This run uses the IHP SG13G2 PDK with a modified .lib file. The gates' delay, capacitance and power values were changed, so the results differ from those of the original IHP SG13G2. The other PDK files (.lef, .gds, wire RC) are unchanged.

File: src/rtl/ring_seed_ctrl.sv
// ring_seed_ctrl: loads a duty-cycle pattern into a ring-counter clock divider
// through per-flop async preset/clear, then checks the ring's rotation every cycle.
// Ports:
//   clk, rst_n     clock, asynchronous active-low reset
//   en_i           enable ring operation (level)
//   seed_valid_i   new pattern offered on seed_i
//   seed_i         offered pattern
//   seed_ready_o   pattern accept qualifier (low while loading)
//   seed_rej_o     one-cycle pulse: offered pattern illegal, dropped
//   q_i            ring counter outputs fed back
//   pre_o, clr_o   per-flop async preset/clear to the ring, active-high
//   running_o      ring free-running and being checked
//   fault_o        sticky mismatch indication when auto-reload is off
//   err_cnt_o      saturating mismatch count
module ring_seed_ctrl #(
  parameter int unsigned       WIDTH        = 5,
  parameter logic [WIDTH-1:0]  DEFAULT_SEED = {1'b1, {(WIDTH-1){1'b0}}},
  parameter int unsigned       LOAD_CYCLES  = 2,
  parameter bit                AUTO_RELOAD  = 1'b1,
  parameter int unsigned       ERR_W        = 8
) (
  input  logic             clk,
  input  logic             rst_n,
  input  logic             en_i,
  input  logic             seed_valid_i,
  input  logic [WIDTH-1:0] seed_i,
  output logic             seed_ready_o,
  output logic             seed_rej_o,
  input  logic [WIDTH-1:0] q_i,
  output logic [WIDTH-1:0] pre_o,
  output logic [WIDTH-1:0] clr_o,
  output logic             running_o,
  output logic             fault_o,
  output logic [ERR_W-1:0] err_cnt_o
);

  localparam int unsigned      CNT_W    = 4;
  localparam logic [CNT_W-1:0] LAST_CNT = CNT_W'(LOAD_CYCLES - 1);

  typedef enum logic [1:0] {S_IDLE, S_LOAD, S_RUN, S_FAULT} state_t;

  state_t           state_q, state_d;
  logic [WIDTH-1:0] pat_q, pat_d;
  logic [WIDTH-1:0] exp_q, exp_d;
  logic [CNT_W-1:0] cnt_q, cnt_d;
  logic [ERR_W-1:0] err_q, err_d;
  logic [WIDTH-1:0] pre_q, pre_d;
  logic [WIDTH-1:0] clr_q, clr_d;
  logic             running_q, running_d;
  logic             fault_q, fault_d;
  logic             ready_q, ready_d;
  logic             rej_q, rej_d;

  logic seed_legal;
  logic accept;
  logic load_new;
  logic mismatch;

  // State and registered outputs
  always_ff @(posedge clk or negedge rst_n) begin
    if (!rst_n) begin
      state_q   <= S_IDLE;
      pat_q     <= DEFAULT_SEED;
      exp_q     <= '0;
      cnt_q     <= '0;
      err_q     <= '0;
      pre_q     <= '0;
      clr_q     <= '1;
      running_q <= 1'b0;
      fault_q   <= 1'b0;
      ready_q   <= 1'b0;
      rej_q     <= 1'b0;
    end else begin
      state_q   <= state_d;
      pat_q     <= pat_d;
      exp_q     <= exp_d;
      cnt_q     <= cnt_d;
      err_q     <= err_d;
      pre_q     <= pre_d;
      clr_q     <= clr_d;
      running_q <= running_d;
      fault_q   <= fault_d;
      ready_q   <= ready_d;
      rej_q     <= rej_d;
    end
  end

  // Next-state, pattern/check bookkeeping, and outputs derived from the next state
  always_comb begin
    state_d   = state_q;
    pat_d     = pat_q;
    exp_d     = exp_q;
    cnt_d     = '0;
    err_d     = err_q;
    pre_d     = '0;
    clr_d     = '0;
    running_d = 1'b0;
    fault_d   = 1'b0;
    ready_d   = 1'b1;
    rej_d     = 1'b0;

    // Legal iff popcount in 1..WIDTH-1, i.e. neither all-zero nor all-one
    seed_legal = (seed_i != '0) && (seed_i != '1);
    accept     = seed_valid_i && ready_q;
    load_new   = accept && seed_legal;
    mismatch   = (state_q == S_RUN) && (q_i != exp_q);

    if (accept && !seed_legal) rej_d = 1'b1;
    if (load_new)              pat_d = seed_i;
    if (mismatch && (err_q != '1)) err_d = err_q + ERR_W'(1);

    case (state_q)
      S_IDLE:  state_d = S_LOAD;
      S_LOAD: begin
        if (cnt_q == LAST_CNT) begin
          state_d = S_RUN;
          exp_d   = pat_q;
        end else begin
          cnt_d = cnt_q + CNT_W'(1);
        end
      end
      S_RUN: begin
        exp_d = {exp_q[0], exp_q[WIDTH-1:1]};
        // A new legal seed always reloads, even when the mismatch would fault
        if (load_new || (mismatch && AUTO_RELOAD)) state_d = S_LOAD;
        else if (mismatch)                         state_d = S_FAULT;
      end
      S_FAULT: if (load_new) state_d = S_LOAD;
      default: state_d = S_IDLE;
    endcase

    if (!en_i) begin
      state_d = S_IDLE;
      cnt_d   = '0;
    end

    case (state_d)
      S_LOAD: begin
        pre_d = pat_d;
        clr_d = ~pat_d;
      end
      S_RUN:   running_d = 1'b1;
      S_FAULT: begin
        clr_d   = '1;
        fault_d = 1'b1;
      end
      default: clr_d = '1;
    endcase
    ready_d = (state_d != S_LOAD);
  end

  assign seed_ready_o = ready_q;
  assign seed_rej_o   = rej_q;
  assign pre_o        = pre_q;
  assign clr_o        = clr_q;
  assign running_o    = running_q;
  assign fault_o      = fault_q;
  assign err_cnt_o    = err_q;

endmodule

File: config.mk
export PLATFORM = ihp-sg13g2
export DESIGN_NAME = ring_seed_ctrl
export DESIGN_NICKNAME = d
export VERILOG_FILES = /design/src/rtl/ring_seed_ctrl.sv
export SDC_FILE = /design/constraint.sdc
export NUM_CORES = 1
export LEC_CHECK = 0
export BUFFER_PORTS_ARGS = -buffer_cell sg13g2_buf_2
export CAP_MARGIN = 20
export CORE_ASPECT_RATIO = 0.6
export CORE_MARGIN = 30
export CORE_UTILIZATION = 40
export DETAILED_ROUTE_END_ITERATION = 8
export LIB_FILES = /design/modified/sg13g2_stdcell_typ_1p20V_25C.lib
export SLEW_MARGIN = 25
export SYNTH_ARGS = -nofsm -noshare
export SYNTH_HDL_FRONTEND = slang
export SYNTH_SLANG_ARGS = --single-unit
File: constraint.sdc
create_clock -name clk -period 1.3 [get_ports clk]
set_input_delay 0.26 -clock clk [delete_from_list [all_inputs] [get_ports clk]]
set_output_delay 0.26 -clock clk [all_outputs]
set_load 0.005 [all_outputs]
File: ihp-sg13g2_excerpts/config.mk
# From ihp-sg13g2/config.mk (excerpt)
# A value set with ?= is a default, which the design's own settings replace.
export DONT_USE_CELLS += \
sg13g2_lgcp_1 \
sg13g2_sighold \
sg13g2_slgcp_1 \
sg13g2_dfrbp_2
export MIN_ROUTING_LAYER    ?= Metal2
export MAX_ROUTING_LAYER    ?= Metal5
File: ihp-sg13g2_excerpts/tech.lef
# From ihp-sg13g2/lef/sg13g2_tech.lef (excerpt)
LAYER Metal2
  TYPE ROUTING ;
  DIRECTION VERTICAL ;
  PITCH 0.48 ;
  WIDTH 0.20 ;
END Metal2
LAYER Metal3
  TYPE ROUTING ;
  DIRECTION HORIZONTAL ;
  PITCH 0.42 ;
  WIDTH 0.20 ;
END Metal3
LAYER Metal4
  TYPE ROUTING ;
  DIRECTION VERTICAL ;
  PITCH 0.48 ;
  WIDTH 0.20 ;
END Metal4
LAYER Metal5
  TYPE ROUTING ;
  DIRECTION HORIZONTAL ;
  PITCH 0.42 ;
  WIDTH 0.20 ;
END Metal5
# From ihp-sg13g2/lef/sg13g2_stdcell.lef (excerpt)
SITE CoreSite
  CLASS CORE ;
  SIZE 0.48 BY 3.78 ;
END CoreSite
File: ihp-sg13g2_excerpts/setRC.tcl
# From ihp-sg13g2/setRC.tcl (excerpt)
# Resistance in kohm and capacitance in pF, per um of wire. Final timing uses extracted values instead.
set_layer_rc -layer Metal2 -resistance 2.53519E-03 -capacitance 1.69121E-04
set_layer_rc -layer Metal3 -resistance 1.54329E-03 -capacitance 1.82832E-04
set_layer_rc -layer Metal4 -resistance 6.31424E-04 -capacitance 1.66454E-04
set_layer_rc -layer Metal5 -resistance 6.84051E-04 -capacitance 8.57431E-05
set_wire_rc -signal -resistance 2.07259E-03 -capacitance 1.73072E-04
set_wire_rc -clock -resistance 2.48603E-03 -capacitance 1.44812E-04
File: ihp-sg13g2_excerpts/modified/cells.lib
/* Modified .lib (not the original IHP SG13G2 values) */
/* An excerpt, not the whole library; the values are the modified ones that the flow read. Cells:
   for some kinds of gate, the type with the most instances after synthesis. It also covers part of
   the worst setup path after synthesis. Delay tables are given for some arcs of that path, cut to
   the rows and columns near its slews and loads. Where several tables fit an arc's edges, the
   slowest sets its delay; tables that set no delay on this path are left out. Further tables are
   examples, with their first few index points only. Other cells, attributes and tables are omitted.
   */
/* /design/modified/sg13g2_stdcell_typ_1p20V_25C.lib (modified) */
library (sg13g2_stdcell_typ_1p20V_25C) {
  delay_model : table_lookup;
  capacitive_load_unit (1,pf);
  leakage_power_unit : "1pW";
  time_unit : "1ns";
  voltage_unit : "1V";
  nom_voltage : 1.2;
  power_lut_template (POWER_7x7ds1) {
    variable_1 : input_transition_time;
    variable_2 : total_output_net_capacitance;
  }
  lu_table_template (TIMING_DELAY_7x7ds1) {
    variable_1 : input_net_transition;
    variable_2 : total_output_net_capacitance;
  }
  power_lut_template (passive_POWER_7x1ds1) {
    variable_1 : input_transition_time;
  }
  cell (sg13g2_a221oi_1) {
    area : 14.5152;
    pin (Y) {
      direction : "output";
      function : "!((A1*A2)+(B1*B2)+C1)";
      max_capacitance : 0.3;
      timing () {
        related_pin : "A1";
        timing_sense : negative_unate;
        timing_type : combinational;
        when : "(A2 * B1 * !B2 * !C1)";
        cell_rise (TIMING_DELAY_7x7ds1) {
          index_1 ("0.0186, 0.0966");
          index_2 ("0.001, 0.0234");
          values ( \
            "0.128148, 0.36882", \
            "0.162164, 0.40536" \
          );
        }
      }
    }
    pin (A1) {
      direction : "input";
      capacitance : 0.00299622;
    }
    pin (A2) {
      direction : "input";
      capacitance : 0.00303249;
    }
    pin (B1) {
      direction : "input";
      capacitance : 0.00295378;
    }
    pin (B2) {
      direction : "input";
      capacitance : 0.0030508;
    }
    pin (C1) {
      direction : "input";
      capacitance : 0.00288446;
    }
  }
  cell (sg13g2_a22oi_1) {
    area : 10.8486;
    cell_leakage_power : 154.14;
    pin (Y) {
      direction : "output";
      function : "!((A1*A2)+(B1*B2))";
      max_capacitance : 0.3;
    }
    pin (A1) {
      direction : "input";
      capacitance : 0.00313465;
    }
    pin (A2) {
      direction : "input";
      capacitance : 0.00312665;
    }
    pin (B1) {
      direction : "input";
      capacitance : 0.00306825;
    }
    pin (B2) {
      direction : "input";
      capacitance : 0.00304554;
    }
  }
  cell (sg13g2_and2_1) {
    area : 9.072;
    cell_leakage_power : 202.287;
    pin (X) {
      direction : "output";
      function : "(A*B)";
      max_capacitance : 0.3;
    }
    pin (A) {
      direction : "input";
      capacitance : 0.0022883;
    }
    pin (B) {
      direction : "input";
      capacitance : 0.00228251;
    }
  }
  cell (sg13g2_and3_2) {
    area : 12.7008;
    pin (X) {
      direction : "output";
      function : "(A*B*C)";
      max_capacitance : 0.6;
      timing () {
        related_pin : "C";
        timing_sense : positive_unate;
        timing_type : combinational;
        cell_fall (TIMING_DELAY_7x7ds1) {
          index_1 ("0.0186, 0.0966, 0.174");
          index_2 ("0.001, 0.0468");
          values ( \
            "0.0844279, 0.153468", \
            "0.12655, 0.196349", \
            "0.157662, 0.229415" \
          );
        }
      }
    }
    pin (A) {
      direction : "input";
      capacitance : 0.00229901;
    }
    pin (B) {
      direction : "input";
      capacitance : 0.00227156;
    }
    pin (C) {
      direction : "input";
      capacitance : 0.00227506;
    }
  }
  cell (sg13g2_buf_8) {
    area : 23.5872;
    cell_leakage_power : 1302.26;
    pin (X) {
      direction : "output";
      function : "A";
      max_capacitance : 2.4;
      timing () {
        related_pin : "A";
        timing_sense : positive_unate;
        timing_type : combinational;
        cell_rise (TIMING_DELAY_7x7ds1) {
          index_1 ("0.0186, 0.0966, 0.174");
          index_2 ("0.001, 0.1872");
          values ( \
            "0.079336, 0.18277", \
            "0.133023, 0.238127", \
            "0.167952, 0.275844" \
          );
        }
      }
    }
    pin (A) {
      direction : "input";
      capacitance : 0.0101933;
    }
  }
  cell (sg13g2_dfrbpq_1) {
    area : 48.9888;
    cell_leakage_power : 1021.03;
    pin (Q) {
      direction : "output";
      function : "IQ";
      max_capacitance : 0.3;
      timing () {
        related_pin : "CLK";
        timing_sense : non_unate;
        timing_type : rising_edge;
        cell_fall (TIMING_DELAY_7x7ds1) {
          index_1 ("0.0186, 0.0966");
          index_2 ("0.001, 0.0234, 0.039");
          values ( \
            "0.208285, 0.282309, 0.329037", \
            "0.259057, 0.333252, 0.380164" \
          );
        }
      }
    }
    pin (CLK) {
      direction : "input";
      capacitance : 0.0026035;
      internal_power () {
        rise_power (passive_POWER_7x1ds1) {
          index_1 ("0.0186, 0.0966");
          values ( \
            "0.00872697, 0.0084218" \
          );
        }
      }
    }
    pin (D) {
      direction : "input";
      capacitance : 0.00133444;
    }
    pin (RESET_B) {
      direction : "input";
      capacitance : 0.00478146;
    }
    ff (IQ,IQN) {
      clear : "RESET_B'";
      clocked_on : "CLK";
      next_state : "D";
    }
  }
  cell (sg13g2_inv_1) {
    area : 5.4432;
    cell_leakage_power : 61.1131;
    pin (Y) {
      direction : "output";
      function : "!(A)";
      max_capacitance : 0.3;
      timing () {
        related_pin : "A";
        timing_sense : negative_unate;
        timing_type : combinational;
        cell_rise (TIMING_DELAY_7x7ds1) {
          index_1 ("0.0186, 0.0966, 0.174");
          index_2 ("0.001, 0.0234, 0.039");
          values ( \
            "0.0320809, 0.132439, 0.199894", \
            "0.0621401, 0.198711, 0.268854", \
            "0.0771565, 0.251207, 0.32953" \
          );
        }
      }
    }
    pin (A) {
      direction : "input";
      capacitance : 0.00266673;
    }
  }
  cell (sg13g2_mux2_1) {
    area : 18.144;
    cell_leakage_power : 288.217;
    pin (X) {
      direction : "output";
      function : "(!S*A0)+(S*A1)";
      max_capacitance : 0.3;
      timing () {
        related_pin : "A0";
        timing_sense : positive_unate;
        timing_type : combinational;
        cell_rise (TIMING_DELAY_7x7ds1) {
          index_1 ("0.0186, 0.0966, 0.174");
          index_2 ("0.001, 0.0234");
          values ( \
            "0.0925374, 0.175255", \
            "0.134134, 0.217242", \
            "0.162441, 0.246594" \
          );
        }
      }
    }
    pin (A0) {
      direction : "input";
      capacitance : 0.00239127;
    }
    pin (A1) {
      direction : "input";
      capacitance : 0.00248076;
    }
    pin (S) {
      direction : "input";
      capacitance : 0.00434327;
    }
  }
  cell (sg13g2_nand2_1) {
    area : 7.2576;
    cell_leakage_power : 108.869;
    pin (Y) {
      direction : "output";
      function : "!(A*B)";
      max_capacitance : 0.3;
    }
    pin (A) {
      direction : "input";
      capacitance : 0.00274163;
    }
    pin (B) {
      direction : "input";
      capacitance : 0.00282921;
    }
  }
  cell (sg13g2_nand3_1) {
    area : 9.072;
    pin (Y) {
      direction : "output";
      function : "!(A*B*C)";
      max_capacitance : 0.3;
      timing () {
        related_pin : "C";
        timing_sense : negative_unate;
        timing_type : combinational;
        cell_fall (TIMING_DELAY_7x7ds1) {
          index_1 ("0.0966, 0.174, 0.3294, 0.6408");
          index_2 ("0.001, 0.0234, 0.039");
          values ( \
            "0.0953268, 0.257327, 0.36477", \
            "0.114872, 0.28771, 0.396568", \
            "0.141736, 0.339743, 0.454872", \
            "0.176788, 0.425925, 0.554793" \
          );
        }
      }
    }
    pin (A) {
      direction : "input";
      capacitance : 0.00273578;
    }
    pin (B) {
      direction : "input";
      capacitance : 0.00285902;
    }
    pin (C) {
      direction : "input";
      capacitance : 0.00283021;
    }
  }
  cell (sg13g2_nor2_1) {
    area : 7.2576;
    cell_leakage_power : 155.067;
    pin (Y) {
      direction : "output";
      function : "!(A+B)";
      max_capacitance : 0.3;
      timing () {
        related_pin : "A";
        timing_sense : negative_unate;
        timing_type : combinational;
        cell_rise (TIMING_DELAY_7x7ds1) {
          index_1 ("0.0186, 0.0966, 0.174");
          index_2 ("0.001, 0.0234, 0.039");
          values ( \
            "0.0549517, 0.226521, 0.344132", \
            "0.0859499, 0.267292, 0.385299", \
            "0.102793, 0.302867, 0.422378" \
          );
        }
      }
    }
    pin (A) {
      direction : "input";
      capacitance : 0.00285824;
    }
    pin (B) {
      direction : "input";
      capacitance : 0.00274392;
    }
  }
  cell (sg13g2_o21ai_1) {
    area : 9.072;
    cell_leakage_power : 163.366;
    pin (Y) {
      direction : "output";
      function : "!((A1+A2)*B1)";
      max_capacitance : 0.3;
      timing () {
        related_pin : "A1";
        timing_sense : negative_unate;
        timing_type : combinational;
        cell_rise (TIMING_DELAY_7x7ds1) {
          index_1 ("0.0186, 0.0966, 0.174");
          index_2 ("0.001, 0.0234, 0.039");
          values ( \
            "0.0621626, 0.207973, 0.307815", \
            "0.0886739, 0.23811, 0.338215", \
            "0.105912, 0.263901, 0.364373" \
          );
        }
      }
      internal_power () {
        related_pin : "B1";
        rise_power (POWER_7x7ds1) {
          index_1 ("0.0186, 0.0966, 0.174");
          index_2 ("0.001, 0.0234");
          values ( \
            "0.000914854, 0.00119228", \
            "0.000832005, 0.00106478", \
            "0.000912103, 0.000986637" \
          );
        }
      }
    }
    pin (A1) {
      direction : "input";
      capacitance : 0.00337155;
    }
    pin (A2) {
      direction : "input";
      capacitance : 0.0033406;
    }
    pin (B1) {
      direction : "input";
      capacitance : 0.00320963;
    }
  }
  cell (sg13g2_or4_1) {
    area : 14.5152;
    cell_leakage_power : 223.396;
    pin (X) {
      direction : "output";
      function : "(A+B+C+D)";
      max_capacitance : 0.3;
      timing () {
        related_pin : "A";
        timing_sense : positive_unate;
        timing_type : combinational;
        cell_rise (TIMING_DELAY_7x7ds1) {
          index_1 ("0.0186, 0.0966, 0.174");
          index_2 ("0.001, 0.0234");
          values ( \
            "0.0763315, 0.155026", \
            "0.125012, 0.203533", \
            "0.158651, 0.238568" \
          );
        }
      }
    }
    pin (A) {
      direction : "input";
      capacitance : 0.0031313;
    }
    pin (B) {
      direction : "input";
      capacitance : 0.00302155;
    }
    pin (C) {
      direction : "input";
      capacitance : 0.00298191;
    }
    pin (D) {
      direction : "input";
      capacitance : 0.00288257;
    }
  }
  cell (sg13g2_xnor2_1) {
    area : 14.5152;
    cell_leakage_power : 375.9;
    pin (Y) {
      direction : "output";
      function : "!(A^B)";
      max_capacitance : 0.3;
      timing () {
        related_pin : "A";
        timing_sense : positive_unate;
        timing_type : combinational;
        when : "B";
        cell_fall (TIMING_DELAY_7x7ds1) {
          index_1 ("0.0186, 0.0966, 0.174");
          index_2 ("0.001, 0.0234");
          values ( \
            "0.0996702, 0.23513", \
            "0.149428, 0.285172", \
            "0.182244, 0.318657" \
          );
        }
      }
      timing () {
        related_pin : "B";
        timing_sense : positive_unate;
        timing_type : combinational;
        when : "A";
        cell_fall (TIMING_DELAY_7x7ds1) {
          index_1 ("0.0186, 0.0966, 0.174");
          index_2 ("0.001, 0.0234");
          values ( \
            "0.100716, 0.228466", \
            "0.145541, 0.276669", \
            "0.174647, 0.307395" \
          );
        }
      }
      internal_power () {
        related_pin : "B";
        rise_power (POWER_7x7ds1) {
          index_1 ("0.0186, 0.0966");
          index_2 ("0.001, 0.0234");
          values ( \
            "0.00445461, 0.0044361", \
            "0.00426578, 0.00435407" \
          );
        }
      }
    }
    pin (A) {
      direction : "input";
      capacitance : 0.00550935;
    }
    pin (B) {
      direction : "input";
      capacitance : 0.00498654;
    }
  }
}
Results with the modified .lib:
## Word level (Yosys, flattened, before mapping)

Index checks and enable logic that the tools add are counted.
W data, S select, Z words.

- Logic and storage cells: 55
- Bits in registers: 38
- Output and inout bits: 22

- Reduce and logical (&&, ||, !) cells: 12
- Equal/unequal tests: 12
- Bitwise logic cells: 1
- Mux-type cells: 17
- $add $sub $neg: 2

Operators with widths:

| operator | count |
|---|---|
| $pmux W5 S2 | 2 |
| $mux W5 | 3 |
| $mux W4 | 3 |
| $mux W2 | 5 |
| $add A8 B1 Y8 const B | 1 |
| $eq A2 B2 Y1 const B | 4 |
| $ne A8 B8 Y1 const B | 1 |
| $pmux W2 S4 | 1 |
| $logic_and A1 B1 Y1 | 6 |
| $ne A5 B5 Y1 | 1 |
| $ne A5 B5 Y1 const B | 1 |
| $not A5 Y5 | 1 |
| $reduce_bool A5 Y1 | 1 |
| $add A4 B1 Y4 const B | 1 |
| $eq A2 B1 Y1 const B | 2 |
| $eq A4 B1 Y1 const B | 1 |
| $mux W1 | 3 |
| $logic_not A2 Y1 | 1 |
| $ne A2 B1 Y1 const B | 1 |
| $ne A2 B2 Y1 const B | 1 |
| $reduce_and A2 Y1 | 1 |
| $reduce_bool A2 Y1 | 1 |
| $logic_not A1 Y1 | 1 |
| $logic_or A1 B1 Y1 | 1 |

## Logic depth before layout (Yosys ltp)

- Word-level depth: 9
- Gate-level depth with buffers: 7

## Worst setup path after synthesis

No wires, ideal clock.

- Kind: reg-to-reg
- From: reg exp_q[3]
- To: reg err_q[4], in the netlist err_cnt_o[4]
- Data arrival time: 1096 ps
- Library setup time: 173 ps
- Path slack: 31 ps
- Stages on the path, launching flop included: 6
- Cells stage by stage: dfrbpq_1 xnor2_1 and3_2 a221oi_1 nand3_1 xnor2_1

- Longest elaborated chain between the ends: 3

Ends and longest elaborated chain:

| what | RTL line | text |
|---|---|---|
| start, declared | 44 | `logic [WIDTH-1:0] exp_q, exp_d;` |
| start signal, assigned | 76 | `exp_q <= exp_d;` |
| $ne A5 B5 Y1 | 106 | `mismatch = (state_q == S_RUN) && (q_i != exp_q);` |
| $logic_and A1 B1 Y1 | 106 |  |
| $logic_and A1 B1 Y1 | 110 | `if (mismatch && (err_q != '1)) err_d = err_q + ERR_W'(1);` |
| end signal, assigned | 78 | `err_q <= err_d;` |
| end, declared | 46 | `logic [ERR_W-1:0] err_q, err_d;` |

Every way passes these cells.
A chain may end at the register's enable or synchronous reset.

## Worst setup path after layout

- From: reg exp_q[2]
- To: reg err_q[2], in the netlist err_cnt_o[2]

The elaborated chain is that of the path after synthesis.

## The excerpt's cells in the synthesized netlist

Cells by type:

| library cell | count | area (µm²) |
|---|---|---|
| dfrbpq_1 | 38 | 1861.6 |
| inv_1 | 17 | 92.5 |
| nand2_1 | 14 | 101.6 |
| o21ai_1 | 13 | 117.9 |
| xnor2_1 | 10 | 145.2 |
| nand3_1 | 10 | 90.7 |
| nor2_1 | 10 | 72.6 |
| mux2_1 | 6 | 108.9 |
| a22oi_1 | 5 | 54.2 |
| a221oi_1 | 2 | 29.0 |
| and2_1 | 2 | 18.1 |
| buf_8 | 1 | 23.6 |
| or4_1 | 1 | 14.5 |
| and3_2 | 1 | 12.7 |
| other types (17) | 39 | 428.2 |
| all cells | 169 | 3171.4 |

## Cell delays on the worst setup path before layout

No wires, ideal clock.

- Kind: reg-to-reg
- Clock arrival at the launching flip-flop: 0.0000 ns

Arc by arc:

| library cell | arc | transitions | input slew (ns) | load (pF) | arc delay (ns) | arrival at the output (ns) |
|---|---|---|---|---|---|---|
| dfrbpq_1 | CLK -> Q | rise -> fall | 0.0000 | 0.0106 | 0.2280 | 0.2280 |
| xnor2_1 | A -> Y | fall -> fall | 0.0568 | 0.0049 | 0.1479 | 0.3758 |
| and3_2 | C -> X | fall -> fall | 0.0752 | 0.0088 | 0.1269 | 0.5027 |
| a221oi_1 | A1 -> Y | fall -> rise | 0.0329 | 0.0140 | 0.2742 | 0.7769 |
| nand3_1 | C -> Y | rise -> fall | 0.2901 | 0.0050 | 0.1689 | 0.9457 |
| xnor2_1 | B -> Y | fall -> fall | 0.1029 | 0.0013 | 0.1499 | 1.0957 |

- Data arrival time: 1.0957 ns
- Data required time: 1.1267 ns
- Path slack: 0.0310 ns

Results with the modified .lib:
==> impl_metrics.yaml <==
run_status:
  status: "complete, but fails checks"
  failed_checks: "negative setup slack"
floorplan:
  fp.dieH_um: 129
  placementRows: 18
  taps: 0
  core_mm2: 0.00777
  ios: 36
  initial_core_util_pct: 40.8
  die-area_mm2: 0.0226
  die_w_um: 175
setup_path:
  rrSetupSlack_ns: -0.11
  r2r-end: "err_cnt_o[2]$_DFFE_PN0P_"
  crit_buf_inv: 1
  worstPathArrival_ns: 1.58
  worst-r2r-cell-count: 5
  r2r_start: "exp_q[2]$_DFFE_PN0P_"
  required_ns: 1.47
  critical-path-top-delay-family: "compound AO/OA/AOI/OAI gates"
  crit_slowest_cell: "a221oi_1"
  worstSetupStartpointType: "flop"
  path_max_fanout: 4
  path_cells: "xnor2_1, and2_2, a221oi_1, buf_1, xor2_1"
  crit_path_max_incr_delay_ns: 0.32
  critPathKind: "flop to flop"
  critPathCaptureType: "flop"
clock_tree:
  htreeDepth: 3
  cts_buffers: 9
  clock-sinks: 38
  clk_latency_ns: 0.35
  clk_transition_reported_paths_ns: 0.06
  postCtsHoldBufs: 0
  cts_tree: "built"
  root_buffer: "buf_4"
  cts_buffer_depth: 2
drt:
  wl_metal2_mm: 3.09
  drt_wl_total_mm: 6.23
  top_layer_used: "Metal4"
  wl_metal3_mm: 3.12
  drt_first_pass_iters: 4
  wl_per_cell_um: 22.8
  viasPerCell: 5.35
  ant_nets: 0
  route.vias.total: 1461
  wl_metal4_um: 23
  route.detailed.drc: 0
  drtIter0Drc: 43
layout:
  final_nets: 287
  layout-drive-gt1-share_pct: 28.2
  fill_cells: 456
  finish.utilization_pct: 53.6
  num_antenna_cells: 0
  instances_no_fill: 273
  syn2layout_area_growth_pct: 31.3
sta:
  fin_ws_ns: -0.108
  rsz0062_at_grt: "yes"
  period_share_pct: 108
  fin_crit_ns: 1.41
  setup_viol: 13
  fmax_mhz: 710
  final-hold-violation-count: 0
  finClkSkew_ns: 0.00879
  slew-limit-headroom_pct: 86.9
  fanout_violations: 0
  holdWs_ns: 0.159
  slew_viol_final: 0
  worstMarginPinSlew_ns: 0.328
worst_hold_path:
  hp-class: "primary input to flop"
  hold_start: "en_i"
  hold_depth: 2
  whs_endpoint: "state_q[1]$_DFF_PN0_"
power_and_ir_drop:
  p_total_mw: 2.38
  p_per_area_mw_per_mm2: 571
  irDropWorstVdd_mv: 5.01
  leakage_nw: 336
placement:
  pre_cts_ws_ns: -0.265
  place_inst: 254
  place_congestion: 0.514
  dpl.hpwl_mm: 4.98
  io_buffers: 35
synth:
  synth_comb_area_leader: "simple AND/OR/NAND/NOR gates"
  muxShareOfSynthArea_pct: 4.06
  synth_xor_area_share_pct: 5.95
  avgSynthCellArea_um2: 18.8
  ys_ff_latch: 38
  yosys_warnings: 1
  ys_types: 31
  synthSimpleGateAreaFrac_pct: 18.3
  yosysSeqAreaShare_pct: 58.7
  synth_compound_area_share_pct: 8.58
  synthCells: 169
  syn_area_mm2: 0.00317
  syn-num-nets: 183
grt:
  grt_pass1_vias: 1549
  antenna_found_initial: 0
  grtUsageTotal_pct: 3.91
  grt_pass1_wl_mm: 9.64
  grt_start_max_net_pins: 9
  grt-ovfl-total: 0
run:
  max_cap_violations: 0
## area by class of cell
type / count / area (um2) / area share, %
clock buffers: 11 / 145 / 3.49
inverters: 17 / 96.2 / 2.31
multi-input cells: 111 / 1230 / 29.5
flip-flops and latches: 38 / 1870 / 44.9
repair buffers: 96 / 824 / 19.8
## state kept, by name, summed over array words and instances (netlist names)
name / count
clr_o: 5
cnt_q: 4
err_cnt_o: 8
exp_q: 5
fault_o: 1
pat_q: 5
pre_o: 5
running_o: 1
seed_ready_o: 1
seed_rej_o: 1
state_q: 2
## layer usage
| metal | up-vias | global-route usage, % |
|---|---|---|
| Metal5 | - | 0 |
| Metal4 | 0 | 0 |
| Metal3 | 7 | 6.98 |
| Metal2 | 645 | 8.86 |
| Metal1 | 809 | - |
## how the worst max path moves through the flow
stage                          from                       end  slack, ns  depth (start not counted)
2_1_floorplan  exp_q[3]$_DFFE_PN0P_  err_cnt_o[4]$_DFFE_PN0P_       0.03                          5
3_3_place_gp                 q_i[2]  err_cnt_o[4]$_DFFE_PN0P_      -0.23                          6
3_5_place_dp              seed_i[0]        clr_o[2]$_DFF_PN1_      -0.26                          7
4_1_cts        exp_q[3]$_DFFE_PN0P_  err_cnt_o[4]$_DFFE_PN0P_      -0.14                          5
5_1_grt        exp_q[4]$_DFFE_PN0P_  err_cnt_o[2]$_DFFE_PN0P_      -0.21                          5
6_report       exp_q[2]$_DFFE_PN0P_  err_cnt_o[2]$_DFFE_PN0P_      -0.11                          5
## report_power, final
part / total (mW) / internal (mW) / switching, mW
logic: 0.444 / 0.193 / 0.251
registers: 1.49 / 1.42 / 0.0683
clock network: 0.444 / 0.199 / 0.245
total: 2.38 / 1.81 / 0.565
## Yosys cell counts
cell type / instances / area (um2)
mux2_2: 1 / 20.0
mux2_1: 6 / 109
nand3_1: 10 / 90.7
o21ai_1: 13 / 118
nor4_2: 1 / 21.8
nor2_1: 10 / 72.6
nor2b_1: 2 / 18.1
or2_1: 1 / 9.07
nand2_1: 14 / 102
and3_2: 1 / 12.7
nor3_1: 7 / 63.5
a21oi_1: 5 / 45.4
nand2b_1: 7 / 63.5
and2_2: 1 / 10.9
xnor2_1: 10 / 145
a21o_1: 2 / 25.4
nand4_1: 3 / 32.7
dfrbpq_1: 38 / 1860
nand3b_1: 1 / 12.7
a22oi_1: 5 / 54.2
inv_1: 17 / 92.5
and2_1: 2 / 18.1
xor2_1: 3 / 43.5
or4_1: 1 / 14.5
buf_4: 1 / 14.5
buf_8: 1 / 23.6
a221oi_1: 2 / 29.0
nor2_2: 1 / 10.9
and4_1: 1 / 14.5
buf_2: 1 / 9.07
nor2b_2: 1 / 12.7
## per-stage QoR
step	setup TNS [ns]	instance area, um2
2_1_floorplan	0	3170
3_3_place_gp	-3.52	3890
3_5_place_dp	-4.23	3890
4_1_cts	-0.973	4060
5_1_grt	-2.55	4160
6_report	-0.751	4160
## repair_timing
action	CTS	global route
setup buffers	2	6
gates resized for setup	5	16
pin swaps	10	23
endpoints found under the setup margin	21	27
## cells in the final DEF, fill, tap and decap left out, types with 7 or more instances in the layout
cell type / Yosys / routed
buf_1: 0 / 55
buf_2: 1 / 39
buf_4: 1 / 10
dfrbpq_1: 38 / 33
inv_1: 17 / 15
nand2_1: 14 / 12
nand2b_1: 7 / 7
nand3_1: 10 / 10
nor2_1: 10 / 8
o21ai_1: 13 / 13
xnor2_1: 10 / 10
## logic make-up after synthesis
family                 after synthesis
AO/OA/AOI/OAI                       27
XOR/XNOR                            13
buffers and inverters               20
flip-flops                          38
multiplexers                         7
AND/OR/NAND/NOR                     64
(Power assumes the default switching activity.)
